==> src/rtl/stack_controller.sv <==
// stack_controller: multicycle Moore control unit for the stack-machine datapath.
// Each instruction runs a fixed 3-6 state sequence that starts and ends at FETCH.
//
// Ports:
//   clk            system clock, rising-edge
//   rst            synchronous active-high reset; forces all outputs low while high
//   opc[2:0]       opcode from IR[7:5], sampled in DECODE, POP1 and EXEC only
//   pcWriteUnCond  unconditional PC load
//   pcWriteCond    PC load gated by the datapath zero flag
//   IorD           memory address select (0 = PC, 1 = IR[4:0])
//   memRead        memory read strobe
//   memWrite       memory write strobe (A -> mem[IR[4:0]])
//   IRWrite        load IR from memory
//   MtoS           stack din select (0 = ALU result reg, 1 = MDR)
//   push, pop      stack push / pop
//   tos            present top-of-stack without popping
//   ldA, ldB       load A / B from stackOut
//   srcA           ALU A select (0 = PC, 1 = A)
//   srcB           ALU B select (0 = B, 1 = constant 1)
//   pcSrc          PC input select (0 = ALU result, 1 = IR[4:0])
//   aluOp[1:0]     00 ADD, 01 SUB, 10 AND, 11 NOT(A)
//   done           one-cycle pulse in the last state of each instruction
module stack_controller (
    input  logic       clk,
    input  logic       rst,
    input  logic [2:0] opc,
    output logic       pcWriteUnCond,
    output logic       pcWriteCond,
    output logic       IorD,
    output logic       memRead,
    output logic       memWrite,
    output logic       IRWrite,
    output logic       MtoS,
    output logic       push,
    output logic       pop,
    output logic       tos,
    output logic       ldA,
    output logic       ldB,
    output logic       srcA,
    output logic       srcB,
    output logic       pcSrc,
    output logic [1:0] aluOp,
    output logic       done
);

    typedef enum logic [3:0] {
        StFetch  = 4'd0,
        StDecode = 4'd1,
        StPop1   = 4'd2,
        StPop2   = 4'd3,
        StExec   = 4'd4,
        StStwb   = 4'd5,
        StMemRd  = 4'd6,
        StMdrWb  = 4'd7,
        StMemWr  = 4'd8,
        StJmp    = 4'd9,
        StJz     = 4'd10
    } state_e;

    state_e state_q, state_d;

    always_ff @(posedge clk) begin
        if (rst) begin
            state_q <= StFetch;
        end else begin
            state_q <= state_d;
        end
    end

    // Next-state logic; encodings 11-15 and unexpected opcodes fall back to FETCH.
    always_comb begin
        state_d = StFetch;
        case (state_q)
            StFetch: state_d = StDecode;
            StDecode: begin
                case (opc)
                    3'b100:  state_d = StMemRd;
                    3'b110:  state_d = StJmp;
                    3'b111:  state_d = StJz;
                    default: state_d = StPop1;
                endcase
            end
            StPop1: begin
                case (opc)
                    3'b000, 3'b001, 3'b010: state_d = StPop2;
                    3'b011:                 state_d = StExec;
                    3'b101:                 state_d = StMemWr;
                    default:                state_d = StFetch;
                endcase
            end
            StPop2:  state_d = StExec;
            StExec:  state_d = StStwb;
            StMemRd: state_d = StMdrWb;
            default: state_d = StFetch;
        endcase
    end

    // Moore output decode; rst overrides the decode so nothing strobes during reset.
    always_comb begin
        pcWriteUnCond = 1'b0;
        pcWriteCond   = 1'b0;
        IorD          = 1'b0;
        memRead       = 1'b0;
        memWrite      = 1'b0;
        IRWrite       = 1'b0;
        MtoS          = 1'b0;
        push          = 1'b0;
        pop           = 1'b0;
        tos           = 1'b0;
        ldA           = 1'b0;
        ldB           = 1'b0;
        srcA          = 1'b0;
        srcB          = 1'b0;
        pcSrc         = 1'b0;
        aluOp         = 2'b00;
        done          = 1'b0;
        if (!rst) begin
            case (state_q)
                StFetch: begin
                    // PC <= PC + 1 in parallel with the instruction read.
                    memRead       = 1'b1;
                    IRWrite       = 1'b1;
                    srcB          = 1'b1;
                    pcWriteUnCond = 1'b1;
                end
                StDecode: tos = 1'b1;
                StPop1: begin
                    pop = 1'b1;
                    ldA = 1'b1;
                end
                StPop2: begin
                    pop = 1'b1;
                    ldB = 1'b1;
                end
                StExec: begin
                    srcA  = 1'b1;
                    aluOp = (opc == 3'b011) ? 2'b11 : opc[1:0];
                end
                StStwb: begin
                    push = 1'b1;
                    done = 1'b1;
                end
                StMemRd: begin
                    IorD    = 1'b1;
                    memRead = 1'b1;
                end
                StMdrWb: begin
                    MtoS = 1'b1;
                    push = 1'b1;
                    done = 1'b1;
                end
                StMemWr: begin
                    IorD     = 1'b1;
                    memWrite = 1'b1;
                    done     = 1'b1;
                end
                StJmp: begin
                    pcSrc         = 1'b1;
                    pcWriteUnCond = 1'b1;
                    done          = 1'b1;
                end
                StJz: begin
                    pcSrc       = 1'b1;
                    pcWriteCond = 1'b1;
                    done        = 1'b1;
                end
                default: ;
            endcase
        end
    end

endmodule

==> config.mk <==
export PLATFORM = asap7
export DESIGN_NAME = stack_controller
export DESIGN_NICKNAME = d
export VERILOG_FILES = /design/src/rtl/stack_controller.sv
export SDC_FILE = /design/constraint.sdc
export NUM_CORES = 1
export LEC_CHECK = 0
export ABC_AREA = 1
export BUFFER_PORTS_ARGS = -buffer_cell BUFx3_ASAP7_75t_R
export CAP_MARGIN = 20
export CORE_UTILIZATION = 50
export CORNER = TC
export CTS_CLUSTER_DIAMETER = 40
export DETAILED_ROUTE_END_ITERATION = 16
export GPL_ROUTABILITY_DRIVEN = 0
export GPL_TIMING_DRIVEN = 1
export PLACE_DENSITY_LB_ADDON = 0.05
export SETUP_SLACK_MARGIN = 2.0
export SLEW_MARGIN = 20
export SYNTH_ARGS = -nofsm -noshare
export SYNTH_HDL_FRONTEND = slang
export SYNTH_SLANG_ARGS = --single-unit
==> constraint.sdc <==
# times in ps, capacitances in fF
create_clock -name clk -period 270 [get_ports clk]
set_clock_uncertainty 5 [all_clocks]
set_input_delay 54 -clock clk [delete_from_list [all_inputs] [get_ports clk]]
set_output_delay 54 -clock clk [all_outputs]
set_load 10 [all_outputs]
==> flow_metrics.env, run 1 <==
export IMPL_status="complete, but fails checks"
export IMPL_violations="setup timing"
export IMPL_synth_distinct_cells=21
export IMPL_synth_largest_area_cell="DFFHQNx1"
export IMPL_async_flop_share_pct=0
export IMPL_grt_pass1_vias=785
export IMPL_layout_cells_non_filler=145
export IMPL_worst_ir_drop_vdd_uv=4420
export IMPL_cts_tree="done"
export IMPL_insertion_delay_ps=34
export IMPL_insertedDiodeCount=0
export IMPL_avgSynthCellArea_um2=0.115
export IMPL_synth_comb_area_leader="simple AND/OR/NAND/NOR gates"
export IMPL_numClockSinks=4
export IMPL_die_x_um=6.15
export IMPL_drtPass1Iterations=2
export IMPL_tightest_slew_ps=50.1
export IMPL_clkTransAtPathRegs_ps=10
export IMPL_detail_route_antenna_nets=0
export IMPL_start_util_pct=51.8
export IMPL_fp_dieArea_um2=37.8
export IMPL_critPathLaunchType="register"
export IMPL_grt_max_degree=7
export IMPL_max_freq_mhz=3430
export IMPL_swShare_pct=48.6
export IMPL_io_pins=23
export IMPL_rsz0062_at_grt="yes"
export IMPL_numCtsBuffers=3
export IMPL_min_path_type="input pin to register"
export IMPL_grt_ovfl_total=0
export IMPL_synth_simple_gate_area_share_pct=53.1
export IMPL_drt_iter0_drc=14
export IMPL_crit_path_max_fanout=4
export IMPL_p_sw_w=0.0000797
export IMPL_fin_crit_sh_pct=108
export IMPL_intPower_w=0.0000844
export IMPL_pwr_share_seq_pct=17.7
export IMPL_critPathKind="register to primary output"
export IMPL_slew_headroom_pct=84.3
export IMPL_core_region_area_um2=16.6
export IMPL_ys_seq_elements=4
export IMPL_hpwlAfterDp_um=154
export IMPL_synth_top_area_share_pct=13.5
export IMPL_dp_cells=134
export IMPL_fin_hold_ws_ps=43.1
export IMPL_viasPerCell=5.47
export IMPL_arrival_ps=232
export IMPL_drv_slew=0
export IMPL_wl_per_cell_um=1.53
export IMPL_combPwrFrac_pct=71.4
export IMPL_cp_required_ps=211
export IMPL_final_layout_size_suffix_gt1_share_pct=68.7
export IMPL_synth_warnings=1
export IMPL_rrSetupSlack_ps=44
export IMPL_min_period_ps=291
export IMPL_wirelength_um=222
export IMPL_ys_seq_area_share_pct=13.5
export IMPL_synth_xor_area_share_pct=0
export IMPL_floorplan_die_height_um=6.15
export IMPL_synthAdderAreaFrac_pct=0
export IMPL_largest_register_ffs=4
export IMPL_hold_viol=0
export IMPL_track_usage_pct=7.37
export IMPL_end_kind="primary output"
export IMPL_synthesis_instances=75
export IMPL_setup_violations=17
export IMPL_synth_compound_area_share_pct=19.3
export IMPL_p_clk_share_pct=10.9
export IMPL_cap_violations=0
export IMPL_portBuffers=22
export IMPL_via_count=793
export IMPL_drc=0
export IMPL_finalWorstSetupSlack_ps=-21.3
export IMPL_grt_first_pass_wirelength_um=342
export IMPL_nets=122
export IMPL_clk_path_buf_depth=2
export IMPL_regMostFlops="state_q"
export IMPL_rows=15
export IMPL_top_regs="state_q (4)"
export IMPL_syn_to_final_growth_pct=67.5
export IMPL_setup_tns_ps=-190
export IMPL_postSynthNetCount=80
export IMPL_leakage_nw=19.1
export IMPL_root_buffer="BUFx2"
export IMPL_h_tree_depth=1
export IMPL_synth_area_leaders="DFFHQNx1, NAND2x2, NOR2x2, AOI21x1, AND2x4"
export IMPL_powerDensity_nw_per_um2=11400
export IMPL_fillCellCount=69
export IMPL_synth_most_common_cell="INVx1"
export IMPL_synthTopCellsByCount="INVx1, AOI21x1"
export IMPL_synth_ff_type="DFFHQNx1"
export IMPL_synthesis_area_um2=8.62
export IMPL_hold_buffers=0
## logic make-up (layout without fill, tap and decap cells)
logic type | after synthesis | count (layout)
DFF | 4 | 4
and+or+nand+nor | 39 | 39
buffers and inverters | 17 | 57
AOI/OAI and AO/OA | 15 | 15
## final timing paths
kind	from	endpoint	cells after the start
max reg2reg	state_q[0]	state_q[2]	8
min	opc[0]	state_q[3]	3
max	state_q[0]	memRead	5
min reg2reg	state_q[1]	state_q[3]	4
## cell usage in the layout (no fill, tap or decap), types with 5 or more instances in the layout
master / n
AND2x4: 7
AND3x1: 6
AO21x2: 5
AOI21x1: 7
BUFx3: 23
BUFx6f: 13
INVx1: 9
NAND2x2: 6
NOR2x1: 5
NOR2x2: 7
## critical path, stage by stage, from the launching register on
cell and delay [ps]:
DFFHQNx2 76, NAND2x2 30, NOR2x2 18, AND2x4 22, AO21x2 26, BUFx6f 23
## cell type report
cell class              count  area, um^2  share of cell area (%)
flip-flops and latches      4        1.22                    8.48
inverters                  14       0.729                    5.05
clock buffers               3       0.219                    1.52
multi-input cells          54        6.58                    45.6
repair buffers             40        4.81                    33.3
well taps                  30       0.875                    6.06
## stage by stage
step / worst slack, ps / instance area, um^2 / total power [W] / util (%)
final: -21.3 / 14.4 / 0.000164 / 86.8
after global routing: -26.0 / 14.4 / 0.000168 / 86.8
after CTS: -16.4 / 13.9 / 0.000156 / 83.6
after detailed placement: 7.52 / 11.9 / 0.000122 / 71.8
after global placement: 9.95 / 11.9 / 0.000122 / 71.8
after floorplan: 7.06 / 8.62 / 0.000104 / -
## layer usage
metal,wire length [um],vias to the layer above,GRT usage (%),share of wire (%)
M1,-,313,-,-
M3,124,47,16.8,56
M5,9,0,3.16,4.1
M4,18,15,1.54,8.1
M6,0,0,0,0
M2,70,418,14.0,32
M7,0,-,0,0
## timing repair
action | 4_1_cts | 5_1_grt
setup buffers | 5 | 3
resized for setup | 35 | 3
cloned | 0 | 0
hold endpoints to repair | 0 | 0
pin swaps | 5 | 3
setup endpoints to repair | 17 | 17
## power by group through the flow
stage	Combinational, W	Clock (W)	Sequential, W
after floorplan	0.0000778	0	0.0000260
after global placement	0.0000934	0	0.0000281
after detailed placement	0.0000939	0	0.0000282
after CTS	0.000110	0.0000180	0.0000285
after global routing	0.000120	0.0000188	0.0000291
final	0.000117	0.0000179	0.0000290
(Power assumes the default switching activity.)
==> run 2, diff against run 1 <==
TNS_END_PERCENT = 50   (was unset)
==> run 2 against run 1 <==
Compared with the run above:
- the flow still finishes with violations (setup timing)
- highest routed layer unchanged
- via count down 2.3%
- final cell count did not move
- non-clock buffer count did not move
- register-to-register slack improved by 2 ps
- worst setup slack worse by 1.1 ps
- clock-buffer cell count stayed put
==> flow_metrics.env, run 2 (synthesized netlist as in run 1, its figures left out) <==
export IMPL_numCtsBuffers=3
export IMPL_top_regs="state_q (4)"
export IMPL_whs_endpoint="state_q[3]"
export IMPL_pre_cts_ws_ps=7.52
export IMPL_h_tree_depth=1
export IMPL_cap_violations=0
export IMPL_cp_required_ps=211
export IMPL_fin_crit_sh_pct=108
export IMPL_root_buffer="BUFx2"
export IMPL_rrSetupSlack_ps=45
export IMPL_nets=122
export IMPL_worst_ir_drop_vdd_uv=4270
export IMPL_drc=0
export IMPL_crit_path_max_fanout=5
export IMPL_grt_ovfl_total=0
export IMPL_slowest_delay_ps=78
export IMPL_r2r_end="state_q[2]"
export IMPL_crit_family="flip-flops"
export IMPL_largest_register_ffs=4
export IMPL_crit_path_frequent_cell="BUFx6f"
export IMPL_final_common_cell="BUFx3"
export IMPL_wl_per_cell_um=1.46
export IMPL_finalWorstSetupSlack_ps=-22.4
export IMPL_grt_pass1_vias=744
export IMPL_hold_buffers=0
export IMPL_reg2reg_from="state_q[0]"
export IMPL_m2_length_um=61
export IMPL_route_m4_wl_um=19
export IMPL_start_util_pct=51.8
export IMPL_cp_slowest_cell="DFFHQNx2"
export IMPL_max_freq_mhz=3420
export IMPL_fin_hold_ws_ps=43.7
export IMPL_critPathLaunchType="register"
export IMPL_viasPerCell=5.34
export IMPL_detail_route_antenna_nets=0
export IMPL_via_count=775
export IMPL_floorplan_die_height_um=6.15
export IMPL_tightest_slew_ps=51.7
export IMPL_cp_cell_sequence="INVx4 > NAND2x2 > NOR2x2 > BUFx6f > AND3x1 > BUFx6f"
export IMPL_syn_to_final_growth_pct=68.5
export IMPL_wl_m3_um=118
export IMPL_hpwlAfterDp_um=154
export IMPL_setup_tns_ps=-184
export IMPL_clk_path_buf_depth=2
export IMPL_powerDensity_nw_per_um2=11200
export IMPL_drt_iter0_drc=19
export IMPL_io_pins=23
export IMPL_fp_dieArea_um2=37.8
export IMPL_setup_worst_path_start="state_q[2]"
export IMPL_wirelength_um=211
export IMPL_cts_tree="done"
export IMPL_setup_violations=15
export IMPL_critPathKind="register to primary output"
export IMPL_min_period_ps=292
export IMPL_drtPass1Iterations=2
export IMPL_leakage_nw=19.5
export IMPL_core_region_area_um2=16.6
export IMPL_r2r_cells=8
export IMPL_regMostFlops="state_q"
export IMPL_rsz0062_at_grt="yes"
export IMPL_holdPathStages=3
export IMPL_insertion_delay_ps=34
export IMPL_p_total_w=0.000162
export IMPL_min_path_type="input pin to register"
export IMPL_die_x_um=6.15
export IMPL_path_depth=6
export IMPL_violations="setup timing"
export IMPL_layout_common_cells="BUFx3, BUFx6f, INVx1"
export IMPL_insertedDiodeCount=0
export IMPL_slew_headroom_pct=83.8
export IMPL_portBuffers=22
export IMPL_min_from="opc[0]"
export IMPL_crit_buf_inv=3
export IMPL_hold_viol=0
export IMPL_final_layout_size_suffix_gt1_share_pct=68.7
export IMPL_track_usage_pct=6.79
export IMPL_post_route_util_pct=87.4
export IMPL_numClockSinks=4
export IMPL_rows=15
export IMPL_grt_first_pass_wirelength_um=319
export IMPL_arrival_ps=233
export IMPL_end_kind="primary output"
export IMPL_drv_slew=0
export IMPL_status="complete, but fails checks"
export IMPL_grt_max_degree=7
export IMPL_clkTransAtPathRegs_ps=9
[run 2: power by group]
| group | switching [W] | internal, W | total, W | leakage, nW |
|---|---|---|---|---|
| Clock | 0.00000680 | 0.0000112 | 0.0000180 | 0.205 |
| Sequential | 0.00000624 | 0.0000226 | 0.0000288 | 1.11 |
| Combinational | 0.0000657 | 0.0000494 | 0.000115 | 18.2 |
| Total | 0.0000787 | 0.0000832 | 0.000162 | 19.5 |
[run 2: worst reg2reg max path: stages, from the launching register on]
cell	delay, ps
DFFHQNx2	76
BUFx6f	29
BUFx6f	18
NOR2x2	14
NAND2x2	14
BUFx3	20
NOR2x1	10
NOR2x1	12
AOI21x1	13
[run 2: area by class of cell]
type	instances	area [um^2]
fill	62	2.10
tap	30	0.875
inverter	14	0.729
clock buffer	3	0.219
timing repair buffer	40	4.90
multi-input combinational	54	6.58
sequential	4	1.22
[run 2: stage by stage]
| stage | instance area, um^2 | cells |
|---|---|---|
| after floorplan | 8.62 | 75 |
| after global placement | 11.9 | 134 |
| after detailed placement | 11.9 | 134 |
| after CTS | 13.7 | 141 |
| after global routing | 14.5 | 145 |
| final | 14.5 | 145 |
[run 2: how the worst max path moves through the flow]
stage,end,slack (ps)
global placement,IorD,10
floorplan,pop,7
CTS,IorD,-16
finish,aluOp[1],-22
global route,aluOp[1],-28
detailed placement,memRead,8
[run 2: metal layers]
metal	GRT usage (%)	vias to the layer above	share of wire, %
M1	-	313	-
M2	13.8	390	29
M3	14.3	56	56
M4	1.65	16	9.0
M5	3.28	0	5.2
M6	0	0	0
M7	0	-	0
[run 2: timing repair]
action	in CTS	in global routing
pin swaps	4	4
setup buffers	4	4
resized for setup	33	6
endpoints found under the setup margin	17	17
==> run 3, diff against run 2 <==
BUFFER_PORTS_ARGS = -buffer_cell BUFx2_ASAP7_75t_R   (was -buffer_cell BUFx3_ASAP7_75t_R)
==> run 3 against run 2 <==
Compared with the run above:
- the flow still finishes with violations (setup timing)
- clock-buffer cell count unchanged
- cell area fell by 5.4%
- worst setup slack improved by 2.5 ps
- maximum frequency is 0.85% higher
- global-route usage is 0.58 points lower
- sequential cell count did not move
- clock power barely moved
- via count down 1.7%
- register-to-register slack better by 12 ps
- sequential power down 9.0%
- sequential share of layout area up 0.38 points
- critical path type unchanged
- highest routed layer unchanged
==> flow_metrics.env, run 3 (synthesized netlist as in run 1, its figures left out) <==
export IMPL_track_usage_pct=6.22
export IMPL_core_region_area_um2=16.6
export IMPL_nets=121
export IMPL_drt_iter0_drc=5
export IMPL_crit_family="flip-flops"
export IMPL_via_count=762
export IMPL_pre_cts_ws_ps=-4.64
export IMPL_end_kind="primary output"
export IMPL_crit_buf_inv=2
export IMPL_layout_common_cells="BUFx3, BUFx6f, INVx1, BUFx2, AOI21x1"
export IMPL_cts_tree="done"
export IMPL_wl_per_cell_um=1.30
export IMPL_fin_crit_sh_pct=107
export IMPL_start_util_pct=51.8
export IMPL_min_path_type="input pin to register"
export IMPL_layout_cells_non_filler=144
export IMPL_h_tree_depth=1
export IMPL_grt_max_degree=9
export IMPL_hold_buffers=0
export IMPL_drtPass1Iterations=2
export IMPL_numCtsBuffers=3
export IMPL_insertedDiodeCount=0
export IMPL_crit_path_max_fanout=5
export IMPL_largest_register_ffs=4
export IMPL_fp_dieArea_um2=37.8
export IMPL_status="complete, but fails checks"
export IMPL_final_layout_size_suffix_gt1_share_pct=66.7
export IMPL_syn_to_final_growth_pct=59.4
export IMPL_arrival_ps=231
export IMPL_slew_headroom_pct=84.3
export IMPL_tightest_slew_ps=50.4
export IMPL_insertion_delay_ps=34
export IMPL_portBuffers=22
export IMPL_powerDensity_nw_per_um2=11300
export IMPL_root_buffer="BUFx2"
export IMPL_grt_pass1_vias=727
export IMPL_cap_violations=0
export IMPL_drv_slew=0
export IMPL_top_regs="state_q (4)"
export IMPL_grt_ovfl_total=0
export IMPL_grt_first_pass_wirelength_um=288
export IMPL_leakage_nw=17.2
export IMPL_setup_tns_ps=-165
export IMPL_rows=15
export IMPL_critPathLaunchType="register"
export IMPL_detail_route_antenna_nets=0
export IMPL_hold_viol=0
export IMPL_clk_path_buf_depth=2
export IMPL_critPathKind="register to primary output"
export IMPL_finalWorstSetupSlack_ps=-19.9
export IMPL_final_common_cell="BUFx3"
export IMPL_drc=0
export IMPL_cp_slowest_cell="DFFHQNx2"
export IMPL_setup_violations=14
export IMPL_violations="setup timing"
export IMPL_max_freq_mhz=3450
export IMPL_worst_ir_drop_vdd_uv=4200
export IMPL_cp_cell_sequence="INVx4 > NAND2x2 > NOR2x2 > AND2x4 > AO21x2 > BUFx6f"
export IMPL_io_pins=23
export IMPL_floorplan_die_height_um=6.15
export IMPL_fin_hold_ws_ps=46.3
export IMPL_die_x_um=6.15
export IMPL_viasPerCell=5.29
export IMPL_dp_cells=130
export IMPL_hpwlAfterDp_um=140
export IMPL_wirelength_um=187
export IMPL_min_period_ps=290
export IMPL_rsz0062_at_grt="yes"
export IMPL_cp_required_ps=211
export IMPL_numClockSinks=4
export IMPL_slowest_delay_ps=74
export IMPL_regMostFlops="state_q"
export IMPL_clkTransAtPathRegs_ps=10
[run 3: path summary, 6_finish.rpt]
kind | start | end | slack (ps) | depth (start not counted)
max reg2reg | state_q[1] | state_q[2] | 58 | 8
min | opc[0] | state_q[3] | 46 | 3
max | state_q[2] | done | -20 | 6
min reg2reg | state_q[0] | state_q[0] | 106 | 5
[run 3: metal layers]
metal  part of all wire [%]  wire length [um]  up-vias  global-route usage [%]
M1                        -                 -      311                       -
M2                       30                57      395                    11.0
M5                      5.3                10        0                    3.52
M7                        0                 0        -                       0
M6                        0                 0        0                       0
M3                       55               103       43                    13.7
M4                      8.6                16       13                    1.89
[run 3: metrics by stage]
step                      utilization [%]  power (W)  cell area (um^2)
after global placement               67.4   0.000115              11.2
after global routing                 82.6   0.000161              13.7
after detailed placement             67.4   0.000116              11.2
after floorplan                         -   0.000104              8.62
final                                82.6   0.000156              13.7
after CTS                            78.2   0.000149              13.0
[run 3: report_power, final]
group | total (W) | switching, W | internal [W]
clock | 0.0000177 | 0.00000659 | 0.0000111
combinational | 0.000112 | 0.0000656 | 0.0000462
sequential | 0.0000262 | 0.00000390 | 0.0000223
[run 3: final cells by class]
class,instances,area (um^2)
well taps,30,0.875
multi-input cells,54,6.40
repair buffers,39,4.30
flip-flops and latches,4,1.21
clock buffers,3,0.219
fillers,80,2.89
inverters,14,0.729
[run 3: worst register-to-register path: cells and delay by family, from the launching register on]
family	cells	stage delay (ps)
flip-flops	1	72
buffers and inverters	3	63
AND/OR/NAND/NOR	4	47
AO/OA/AOI/OAI	1	13
[run 3: repair_timing]
action | in CTS | in global routing
setup buffers | 6 | 5
gates resized for setup | 43 | 4
pin swaps | 6 | 6
setup endpoints to repair | 18 | 17
